--- src/rtl/c1_sub4b_seq_if.sv ---
// ----------------------------------------------------------------------------
// c1_sub4b_seq_if
// Bundles the request, operand and result signals of the bit-serial
// ones'-complement subtractor.
//   start      : request to begin a subtraction (master -> slave)
//   x, y       : 4-bit C1 minuend / subtrahend   (master -> slave)
//   z          : 4-bit C1 result x - y, registered (slave -> master)
//   ovf        : C1 overflow flag of the last result (slave -> master)
//   busy       : operation in progress           (slave -> master)
//   done       : one-cycle pulse, z/ovf valid    (slave -> master)
// ----------------------------------------------------------------------------
interface c1_sub4b_seq_if;
   logic       start;
   logic [3:0] x;
   logic [3:0] y;
   logic [3:0] z;
   logic       ovf;
   logic       busy;
   logic       done;

   modport master (
      output start, x, y,
      input  z, ovf, busy, done
   );

   modport slave (
      input  start, x, y,
      output z, ovf, busy, done
   );
endinterface

--- src/rtl/c1_sub4b_seq.sv ---
// ----------------------------------------------------------------------------
// c1_sub4b_seq
// Bit-serial ones'-complement subtractor: z = x + ~y with end-around carry.
// A start in IDLE or DONE latches A = x and B = ~y, then four ADD cycles
// run one full-adder bit per cycle LSB first, one EAC cycle folds the final
// carry back in and updates z/ovf, and DONE pulses done for one cycle.
// Ports:
//   clk   : single clock, rising edge
//   rst_b : asynchronous active-low reset
//   bus   : slave side of c1_sub4b_seq_if (start, x, y, z, ovf, busy, done)
// ----------------------------------------------------------------------------
module c1_sub4b_seq (
   input  logic          clk,
   input  logic          rst_b,
   c1_sub4b_seq_if.slave bus
);

   localparam logic [1:0] ST_IDLE = 2'd0;
   localparam logic [1:0] ST_ADD  = 2'd1;
   localparam logic [1:0] ST_EAC  = 2'd2;
   localparam logic [1:0] ST_DONE = 2'd3;

   logic [1:0] state_q, state_d;
   logic [3:0] a_q, a_d;
   logic [3:0] b_q, b_d;
   logic [3:0] res_q, res_d;
   logic [3:0] z_q, z_d;
   logic [1:0] cnt_q, cnt_d;
   logic       carry_q, carry_d;
   logic       ovf_q, ovf_d;
   logic       busy_q, busy_d;
   logic       done_q, done_d;

   logic [1:0] fa_s;        // {carry_out, sum} of the current bit
   logic [3:0] eac_sum_s;   // result with end-around carry folded in

   // One-bit full adder, returns {carry_out, sum}
   function automatic logic [1:0] full_add(input logic a, input logic b, input logic cin);
      full_add = {(a & b) | (a & cin) | (b & cin), a ^ b ^ cin};
   endfunction

   // Next-state, datapath and output computation
   always_comb begin
      state_d   = state_q;
      a_d       = a_q;
      b_d       = b_q;
      res_d     = res_q;
      z_d       = z_q;
      cnt_d     = cnt_q;
      carry_d   = carry_q;
      ovf_d     = ovf_q;
      busy_d    = 1'b0;
      done_d    = 1'b0;
      fa_s      = full_add(a_q[cnt_q], b_q[cnt_q], carry_q);
      eac_sum_s = res_q + {3'b000, carry_q};

      case (state_q)
         ST_IDLE, ST_DONE: begin
            if (bus.start) begin
               state_d = ST_ADD;
               a_d     = bus.x;
               b_d     = ~bus.y;
               res_d   = 4'b0000;
               carry_d = 1'b0;
               cnt_d   = 2'd0;
               busy_d  = 1'b1;
            end else begin
               state_d = ST_IDLE;
            end
         end
         ST_ADD: begin
            // Sum bits enter at the MSB so bit 0 lands at res[0] after 4 shifts
            res_d   = {fa_s[0], res_q[3:1]};
            carry_d = fa_s[1];
            cnt_d   = cnt_q + 2'd1;
            busy_d  = 1'b1;
            if (cnt_q == 2'd3) begin
               state_d = ST_EAC;
            end else begin
               state_d = ST_ADD;
            end
         end
         ST_EAC: begin
            res_d   = eac_sum_s;
            z_d     = eac_sum_s;
            carry_d = 1'b0;
            // Sign rule is applied to the corrected (post end-around) result
            ovf_d   = (a_q[3] == b_q[3]) && (eac_sum_s[3] != a_q[3]);
            done_d  = 1'b1;
            state_d = ST_DONE;
         end
         default: begin
            state_d = ST_IDLE;
         end
      endcase
   end

   // State and output registers with asynchronous reset
   always_ff @(posedge clk or negedge rst_b) begin
      if (!rst_b) begin
         state_q <= ST_IDLE;
         a_q     <= 4'b0000;
         b_q     <= 4'b0000;
         res_q   <= 4'b0000;
         z_q     <= 4'b0000;
         cnt_q   <= 2'd0;
         carry_q <= 1'b0;
         ovf_q   <= 1'b0;
         busy_q  <= 1'b0;
         done_q  <= 1'b0;
      end else begin
         state_q <= state_d;
         a_q     <= a_d;
         b_q     <= b_d;
         res_q   <= res_d;
         z_q     <= z_d;
         cnt_q   <= cnt_d;
         carry_q <= carry_d;
         ovf_q   <= ovf_d;
         busy_q  <= busy_d;
         done_q  <= done_d;
      end
   end

   assign bus.z    = z_q;
   assign bus.ovf  = ovf_q;
   assign bus.busy = busy_q;
   assign bus.done = done_q;

endmodule

--- src/flat_wrapper.sv ---
// flat-port wrapper written by rule: the top's interface ports become plain ports
module c1_sub4b_seq_flat 
  (clk, rst_b, bus_start, bus_x, bus_y, bus_z, bus_ovf, bus_busy, bus_done);
  c1_sub4b_seq_if bus_i ();
  input  logic clk;
  input  logic rst_b;
  input wire logic [$bits(bus_i.start)-1:0] bus_start;
  input wire logic [$bits(bus_i.x)-1:0] bus_x;
  input wire logic [$bits(bus_i.y)-1:0] bus_y;
  output wire logic [$bits(bus_i.z)-1:0] bus_z;
  output wire logic [$bits(bus_i.ovf)-1:0] bus_ovf;
  output wire logic [$bits(bus_i.busy)-1:0] bus_busy;
  output wire logic [$bits(bus_i.done)-1:0] bus_done;
  assign bus_i.start = bus_start;
  assign bus_i.x = bus_x;
  assign bus_i.y = bus_y;
  assign bus_z = bus_i.z;
  assign bus_ovf = bus_i.ovf;
  assign bus_busy = bus_i.busy;
  assign bus_done = bus_i.done;
  c1_sub4b_seq u_core (.clk(clk), .rst_b(rst_b), .bus(bus_i));
endmodule
--- config.mk ---
export PLATFORM = ihp-sg13g2
export DESIGN_NAME = c1_sub4b_seq_flat
export DESIGN_NICKNAME = d
export VERILOG_FILES = /design/src/rtl/c1_sub4b_seq_if.sv /design/src/rtl/c1_sub4b_seq.sv /design/src/flat_wrapper.sv
export SDC_FILE = /design/constraint.sdc
export NUM_CORES = 1
export LEC_CHECK = 0
export BUFFER_PORTS_ARGS = -buffer_cell sg13g2_buf_2
export CORE_MARGIN = 22
export CORE_UTILIZATION = 30
export DETAILED_ROUTE_END_ITERATION = 12
export PLACE_DENSITY_LB_ADDON = 0.3
export SYNTH_ARGS = -nofsm -noshare
export SYNTH_HDL_FRONTEND = slang
export SYNTH_SLANG_ARGS = --single-unit
--- constraint.sdc ---
create_clock -name clk -period 1.6 [get_ports clk]
set_clock_uncertainty 0.2 [all_clocks]
set_input_delay 0.16 -clock clk [delete_from_list [all_inputs] [get_ports clk]]
set_output_delay 0.16 -clock clk [all_outputs]
set_load 0.01 [all_outputs]
==> impl_metrics.toml, run 1 <==
[status]
status = "complete, no violations"

[finish]
area_growth_syn_to_layout_pct = 16.7
final_cell_area_um2 = 2520
mostFrequentLayoutCells = "dfrbpq_1 (24), buf_2 (17), o21ai_1 (13)"
n_fill_cell = 458
nets = 161
antenna_cells = 0
layout-drive-gt1-share = 0.169
layout_commonest_cell = "dfrbpq_1"
seqCellArea_um2 = 1180
multi_input_area_um2 = 876

[yosys]
synth_cell_types = 28
synth.area.top_cells = "dfrbpq_1 (54%), o21ai_1 (5.5%), mux4_1 (3.5%)"
ys_seq_area_frac = 0.544
yosysWarnings = 1
netlist.area_leader.share = 0.544
syn_area_um2 = 2160
synth_nets = 127
yosys.area.top_type = "dfrbpq_1"
synth_seq_cells = 24
syn_avg_cell_area_um2 = 18.6
syn_inst = 116

[global_routing]
grt_start_max_net_pins = 9
overflow = 0
antenna_found_initial = 0
grtUsageTotal = 0.0315
grt_first_pass_wirelength_um = 5800
grt_pass1_vias = 980

[drt]
via_per_inst = 6.32
first_pass_iters = 4
wirelength_um = 3530
final_antenna_net_count = 0
drt_iter0_drc = 75
wl_per_cell_um = 23.9
via_count = 936
drc = 0

[timing]
fin_crit_ns = 1.35
slew_violations = 0
max_slew.worst_pin.slew_ns = 0.381
layout_setup_ws_ns = 0.254
drv_fanout = 0
setup_tns_ns = 0
setup-violations-final = 0
rsz0062_at_grt = "false"
period_share = 0.841
hold_viol = 0
relSlewSlack = 0.848
timing.fmax_mhz = 743

[flow_run]
maxCapViolations = 0

[floorplanning]
rows = 22
die_area_um2 = 16600
start_util = 0.308
io_pins = 18
core_region_area_um2 = 7030
dieHeight_um = 129
tapCellCount = 0
die_w_um = 129

[placed_design]
globalplace.congestion = 0.453
dp_worst_setup_slack_ns = 0.269
dpl.hpwl_um = 2700
io_buffers = 17
placed_area_um2 = 2320

[clock_tree]
htreeDepth = 2
clkLatencyLatePin_ns = 0.19
cts_buffers = 5
path_clk_slew_ns = 0.05
postCtsSetupRepairBufs = 0
cts_max_path_buffers = 2
root_buffer = "buf_4"
post_cts_resized = 0
cts_tree = "built"
cts_sinks = 24

[critical_path]
r2r_slack_ns = 0.25
cp-start-kind = "flip-flop"
cp_data_arrival_time_ns = 1.20
crit_chain = "nand2b_2 > nand3_1 > buf_8 > o21ai_1"
critPathSlowestCell = "nand3_1"
critPathTopFamily = "simple AND/OR/NAND/NOR gates"
endpoint_kind = "flip-flop"
crit_buf_inv = 1
crit_type = "flip-flop to flip-flop"
worst_path_largest_cell_delay_ns = 0.34
critPathMaxFanout = 8
cp.required_ns = 1.46

[power_and_ir_drop]
peakVddDrop_mv = 5.52
leakagePower_nw = 293
power.total_mw = 2.32
p_per_area_nw_per_um2 = 921

[hold_path]
hp-class = "input pin to asynchronous set/reset pin"
repair_timing:
| item | in CTS | in global routing |
|---|---|---|
| endpoints found under the setup margin | 0 | 0 |
| hold buffers | 8 | 0 |
| hold endpoints to repair | 8 | 0 |
Yosys cell counts (all sizes together):
cell and count:
and2 3, or2 1, mux4 2, a22oi 3, nand3 7, o21ai 13, a21o 1, inv 7
nor4 1, a21oi 5, a221oi 3, nand2b 5, or4 1, xor2 3, nor3 2, nand2 10
nor2b 4, dfrbpq 24, nor2 4, xnor2 3, buf 6, and3 1, mux2 4, nand4 3
kinds of logic (layout without fill, tap and decap cells):
logic type | Yosys count | in the layout | share of synthesized area
and+or+nand+nor | 42 | 42 | 0.180
muxes | 6 | 6 | 0.0689
buffers and inverters | 13 | 45 | 0.0504
AOI/OAI and AO/OA | 25 | 25 | 0.117
xor gates and xnor gates | 6 | 6 | 0.0403
DFF | 24 | 24 | 0.544
power breakdown:
part / switching (mW) / internal, mW
sequential: 0.161 / 1.20
clock: 0.122 / 0.115
combinational: 0.344 / 0.380
path summary, 6_finish.rpt:
| path | startpoint | end | cells past startpoint |
|---|---|---|---|
| setup / recovery | u_core.state_q[0] | u_core.b_q[2] | 4 |
| hold / removal | rst_b | u_core.bus.busy | 1 |
| setup reg to reg | u_core.state_q[0] | u_core.b_q[2] | 4 |
| hold reg to reg | u_core.bus.z[2] | u_core.bus.z[2] | 2 |
| max in group asynchronous | rst_b | u_core.bus.z[0] | 2 |
| min in group clk | bus_start | u_core.carry_q | 4 |
per-layer routing:
metal / wire length, um / part of all wire / up-vias / global-route usage
Metal5: 0 / 0 / - / 0
Metal2: 1920 / 0.54 / 428 / 0.0789
Metal1: - / - / 494 / -
Metal4: 44 / 0.012 / 0 / 0
Metal3: 1570 / 0.44 / 14 / 0.0508
flip-flops by register name (all words and copies together) (netlist names):
register         flops
u_core.bus.done      1
u_core.bus.z         4
u_core.res_q         4
u_core.bus.busy      1
u_core.a_q           4
u_core.state_q       2
u_core.cnt_q         2
u_core.bus.ovf       1
u_core.b_q           4
u_core.carry_q       1
through the flow:
step / utilization / std cells / hold WS (ns)
4_1_cts: 0.359 / 148 / 0.0121
3_5_place_dp: 0.330 / 135 / 0.0751
2_1_floorplan: - / 116 / 0.0413
6_report: 0.359 / 148 / 0.00577
3_3_place_gp: 0.330 / 135 / 0.0693
5_1_grt: 0.359 / 148 / 0.0113
final cells by class:
| type | instances | share of cell area |
|---|---|---|
| timing repair buffer | 33 | 0.142 |
| inverter | 7 | 0.0151 |
| clock buffer | 5 | 0.0288 |
| multi-input combinational | 79 | 0.347 |
| sequential | 24 | 0.466 |
(Power assumes the default switching activity.)
==> run 2: changes to the inputs <==
- clock period: 1.6 -> 1.29 ns (I/O delays scaled with it)
==> run 2 against run 1 <==
First-iteration DRC count decreased by 24%. Cell count increased by 2.7%. Setup slack got worse by 0.17 ns. Largest power group unchanged.
==> impl_metrics.toml, run 2 (synthesized netlist as in run 1, its figures left out) <==
[critical_path]
cp.required_ns = 1.15
r2r-end = "u_core.res_q[3]"
critPathSlowestCell = "mux4_1"
cp-start-kind = "flip-flop"
r2r_slack_ns = 0.09
crit_buf_inv = 0
r2r_cells = 4
crit_chain = "mux4_1 > xor2_1 > and3_1 > nor4_2"
critPathTopFamily = "multiplexers"
critPathMaxFanout = 3
r2r_start = "u_core.cnt_q[0]"
cp_data_arrival_time_ns = 1.06
endpoint_kind = "flip-flop"
crit_type = "flip-flop to flip-flop"
worst_path_largest_cell_delay_ns = 0.28

[finish]
layout_commonest_cell = "dfrbpq_1"
mostFrequentLayoutCells = "dfrbpq_1 (24), buf_2 (17), o21ai_1 (13)"
antenna_cells = 0
area_growth_syn_to_layout_pct = 17.7
final_cell_area_um2 = 2540
final_cells = 152
nets = 165
final_util = 0.362
layout-drive-gt1-share = 0.158

[global_routing]
grt_start_max_net_pins = 9
antenna_found_initial = 0
grt_first_pass_wirelength_um = 5760
grtUsageTotal = 0.0315
overflow = 0
grt_pass1_vias = 969

[clock_tree]
cts_max_path_buffers = 2
postCtsSetupRepairBufs = 0
hold_buffers = 9
cts_sinks = 24
root_buffer = "buf_4"
path_clk_slew_ns = 0.04
cts_buffers = 5
clkLatencyLatePin_ns = 0.19
htreeDepth = 2
post_cts_resized = 0
cts_tree = "built"

[timing]
period_share = 0.934
slew_violations = 0
fin_crit_ns = 1.20
rsz0062_at_grt = "false"
drv_fanout = 0
max_slew.worst_pin.slew_ns = 0.232
timing.fmax_mhz = 830
setup_tns_ns = 0
setup-violations-final = 0
hold_viol = 0
relSlewSlack = 0.908

[power_and_ir_drop]
p_sw_frac = 0.271
p_int_mw = 2.10
p_comb_frac = 0.311
leakagePower_nw = 293
peakVddDrop_mv = 5.68
p_per_area_nw_per_um2 = 1130
p_switching_uw = 780
p_clk_frac = 0.102
seqPwrFrac = 0.587

[floorplanning]
rows = 22
start_util = 0.308
io_pins = 18
tapCellCount = 0
die_w_um = 129
die_area_um2 = 16600
dieHeight_um = 129
core_region_area_um2 = 7030

[hold_path]
worstHoldEndpoint = "u_core.state_q[0]"
hp-class = "input pin to flip-flop"
whs_path_depth = 3
hp-start = "bus_start"

[placed_design]
io_buffers = 17
dp_cells = 138
placed_area_um2 = 2320
dpl.hpwl_um = 2770
globalplace.congestion = 0.453

[drt]
wl_metal3_um = 1460
via_count = 929
drt_iter0_drc = 57
wl_per_cell_um = 23.2
drc = 0
final_antenna_net_count = 0
wl_metal4_um = 65
via_per_inst = 6.11
wirelength_um = 3520
wl_metal2_um = 1980
first_pass_iters = 4

[status]
status = "complete, no violations"

[flow_run]
maxCapViolations = 0
run 2: cell types whose count changed in the layout (fill, tap and decap cells not counted), sizes merged:
| cell | previous run | this run |
|---|---|---|
| dlygate4sd3 | 8 | 9 |
| buf | 30 | 33 |
run 2: metal layers:
| layer | vias to the layer above | track usage | part of all wire |
|---|---|---|---|
| Metal1 | 501 | - | - |
| Metal2 | 410 | 0.0809 | 0.56 |
| Metal3 | 16 | 0.0486 | 0.42 |
| Metal4 | 2 | 0.000876 | 0.018 |
| Metal5 | - | 0 | 0.0031 |
run 2: worst register-to-register path, stage delays in order (launching register included):
cell      delay [ns]
dfrbpq_1        0.23
mux4_1          0.28
xor2_1          0.12
and3_1          0.11
nor4_2          0.12
run 2: how the worst max path moves through the flow:
stage                       from              end  slack [ns]  cells past startpoint
2_1_floorplan    u_core.cnt_q[0]  u_core.res_q[3]        0.14                      5
3_3_place_gp     u_core.cnt_q[0]  u_core.res_q[3]        0.13                      4
3_5_place_dp     u_core.cnt_q[0]  u_core.res_q[3]        0.11                      4
4_1_cts          u_core.cnt_q[0]  u_core.res_q[3]         0.1                      4
5_1_grt        u_core.state_q[1]  u_core.res_q[2]        0.01                      5
6_report         u_core.cnt_q[0]  u_core.res_q[3]        0.09                      4
run 2: power groups by stage:
stage	clock (mW)	combinational (mW)	sequential (mW)
finish	0.294	0.896	1.69
CTS	0.302	0.901	1.69
detailed placement	0	0.877	1.71
global route	0.320	0.992	1.73
floorplan	0	0.720	1.64
global placement	0	0.856	1.70
run 2: area by class of cell:
cell class / instances / area [um^2]
inverters: 7 / 38.1
clock buffers: 5 / 72.6
flip-flops and latches: 24 / 1180
fillers: 454 / 4480
repair buffers: 37 / 381
multi-input cells: 79 / 876
run 2: metrics by stage:
step	hold WS, ns	power [mW]	worst slack (ns)
2_1_floorplan	0.0103	2.36	0.139
3_3_place_gp	0.0694	2.56	0.129
3_5_place_dp	0.0746	2.58	0.112
4_1_cts	0.0638	2.89	0.0968
5_1_grt	0.0970	3.04	0.0144
6_report	0.0684	2.88	0.0850
==> run 3: changes to the inputs <==
- CELL_PAD_IN_SITES_DETAIL_PLACEMENT: not set -> 1
- CELL_PAD_IN_SITES_GLOBAL_PLACEMENT: not set -> 1
- CORE_ASPECT_RATIO: not set -> 1.2
- clock period: 1.29 -> 1.6 ns (I/O delays scaled with it)
==> run 3 against run 2 <==
First-iteration DRC count increased by 23%. Maximum frequency shrank 4.7%. Largest cell class unchanged. Critical path depth unchanged. Critical endpoint unchanged. Cell count is 1.3% higher. Critical path type unchanged. Global-route usage increased by 0.30 points. Final area rose by 0.57%. Highest routed layer is now Metal4.
==> impl_metrics.toml, run 3 (synthesized netlist as in run 1, its figures left out) <==
[placed_design]
dp_worst_setup_slack_ns = 0.343
globalplace.congestion = 0.498
io_buffers = 17
dpl.hpwl_um = 3060

[timing]
relSlewSlack = 0.904
layout_setup_ws_ns = 0.336
setup-violations-final = 0
drv_fanout = 0
slew_violations = 0
hold_viol = 0
rsz0062_at_grt = "false"
max_slew.worst_pin.slew_ns = 0.241
timing.fmax_mhz = 791
period_share = 0.790
fin_crit_ns = 1.26
setup_tns_ns = 0

[finish]
layout-drive-gt1-share = 0.156
final_util = 0.365
antenna_cells = 0
area_growth_syn_to_layout_pct = 18.4
n_fill_cell = 497
layout_commonest_cell = "dfrbpq_1"
mostFrequentLayoutCells = "dfrbpq_1 (24), buf_2 (17), o21ai_1 (13), buf_1 (13), nand2_1 (10)"
nets = 167

[critical_path]
r2r_slack_ns = 0.34
r2r_start = "u_core.cnt_q[0]"
r2r_cells = 4
cp-endpoint = "u_core.res_q[3]"
r2r-end = "u_core.res_q[3]"
endpoint_kind = "flip-flop"
cp_data_arrival_time_ns = 1.12
cp-start-kind = "flip-flop"
critPathMaxFanout = 6
crit_start = "u_core.cnt_q[0]"
cp.required_ns = 1.46
crit_type = "flip-flop to flip-flop"

[floorplanning]
core_region_area_um2 = 7010
io_pins = 18
dieHeight_um = 137
start_util = 0.308
die_area_um2 = 16600
rows = 24
die_w_um = 121
tapCellCount = 0

[clock_tree]
path_clk_slew_ns = 0.05
cts_buffers = 5
clkLatencyLatePin_ns = 0.19
cts_tree = "built"
root_buffer = "buf_4"
cts_max_path_buffers = 2
cts_sinks = 24
htreeDepth = 2

[drt]
drt_iter0_drc = 70
final_antenna_net_count = 0
wl_metal4_um = 22
drc = 0
wirelength_um = 3940
via_count = 919
wl_per_cell_um = 25.6
wl_metal3_um = 1560
wl_metal2_um = 2360
via_per_inst = 5.97
first_pass_iters = 4

[power_and_ir_drop]
leakagePower_nw = 278
power.total_mw = 2.34
p_per_area_nw_per_um2 = 914
peakVddDrop_mv = 7.30

[status]
status = "complete, no violations"

[global_routing]
grt_first_pass_wirelength_um = 6260
grt_start_max_net_pins = 9
antenna_found_initial = 0
overflow = 0
grtUsageTotal = 0.0346
grt_pass1_vias = 984

[flow_run]
maxCapViolations = 0

[hold_path]
hp-class = "input pin to flip-flop"
-- run 3: cell types whose count changed in the layout (fill, tap and decap cells not counted), sizes merged --
cell,previous run,this run
buf,33,35
-- run 3: metrics by stage --
stage | instances | instance area (um^2) | hold slack (ns)
floorplan | 116 | 2160 | 0.0413
global placement | 140 | 2340 | 0.0723
detailed placement | 140 | 2340 | 0.0748
CTS | 154 | 2560 | 0.0704
finish | 154 | 2560 | 0.0772
global route | 154 | 2560 | 0.102
-- run 3: worst min-delay path by stage --
stage / cells after the start / slack, ns / end / start
floorplan: 1 / 0.04 / u_core.b_q[1] / bus_y[1]
global placement: 2 / 0.07 / u_core.bus.z[2] / u_core.bus.z[2]
detailed placement: 2 / 0.07 / u_core.bus.z[0] / u_core.bus.z[0]
CTS: 4 / 0.07 / u_core.carry_q / bus_start
finish: 4 / 0.08 / u_core.carry_q / bus_start
global route: 2 / 0.10 / u_core.bus.z[0] / u_core.bus.z[0]
-- run 3: worst max-delay path, stage by stage, from the launching register on --
cell,delay [ns]
dfrbpq_1,0.28
mux4_1,0.30
xor2_1,0.12
and3_1,0.11
nor4_2,0.12
-- run 3: final cells by class --
class	count	area [um^2]	area share
clock buffer	5	72.6	0.0284
inverter	7	38.1	0.0149
timing repair buffer	39	396	0.155
multi-input combinational	79	876	0.343
sequential	24	1180	0.460
-- run 3: repair_timing --
item,CTS,global route
hold endpoints to repair,12,0
hold buffers,9,0
setup buffers,0,0
resized for setup,0,0
-- run 3: where the power goes --
group	switching, mW	internal (mW)
combinational	0.358	0.379
clock	0.127	0.115
sequential	0.157	1.20
total	0.642	1.69
-- run 3: per-layer routing --
metal / global-route usage / share of wire / up-vias
Metal1: - / - / 508
Metal2: 0.0891 / 0.60 / 405
Metal3: 0.0528 / 0.39 / 6
Metal4: 0 / 0.0056 / 0
Metal5: 0 / 0 / -
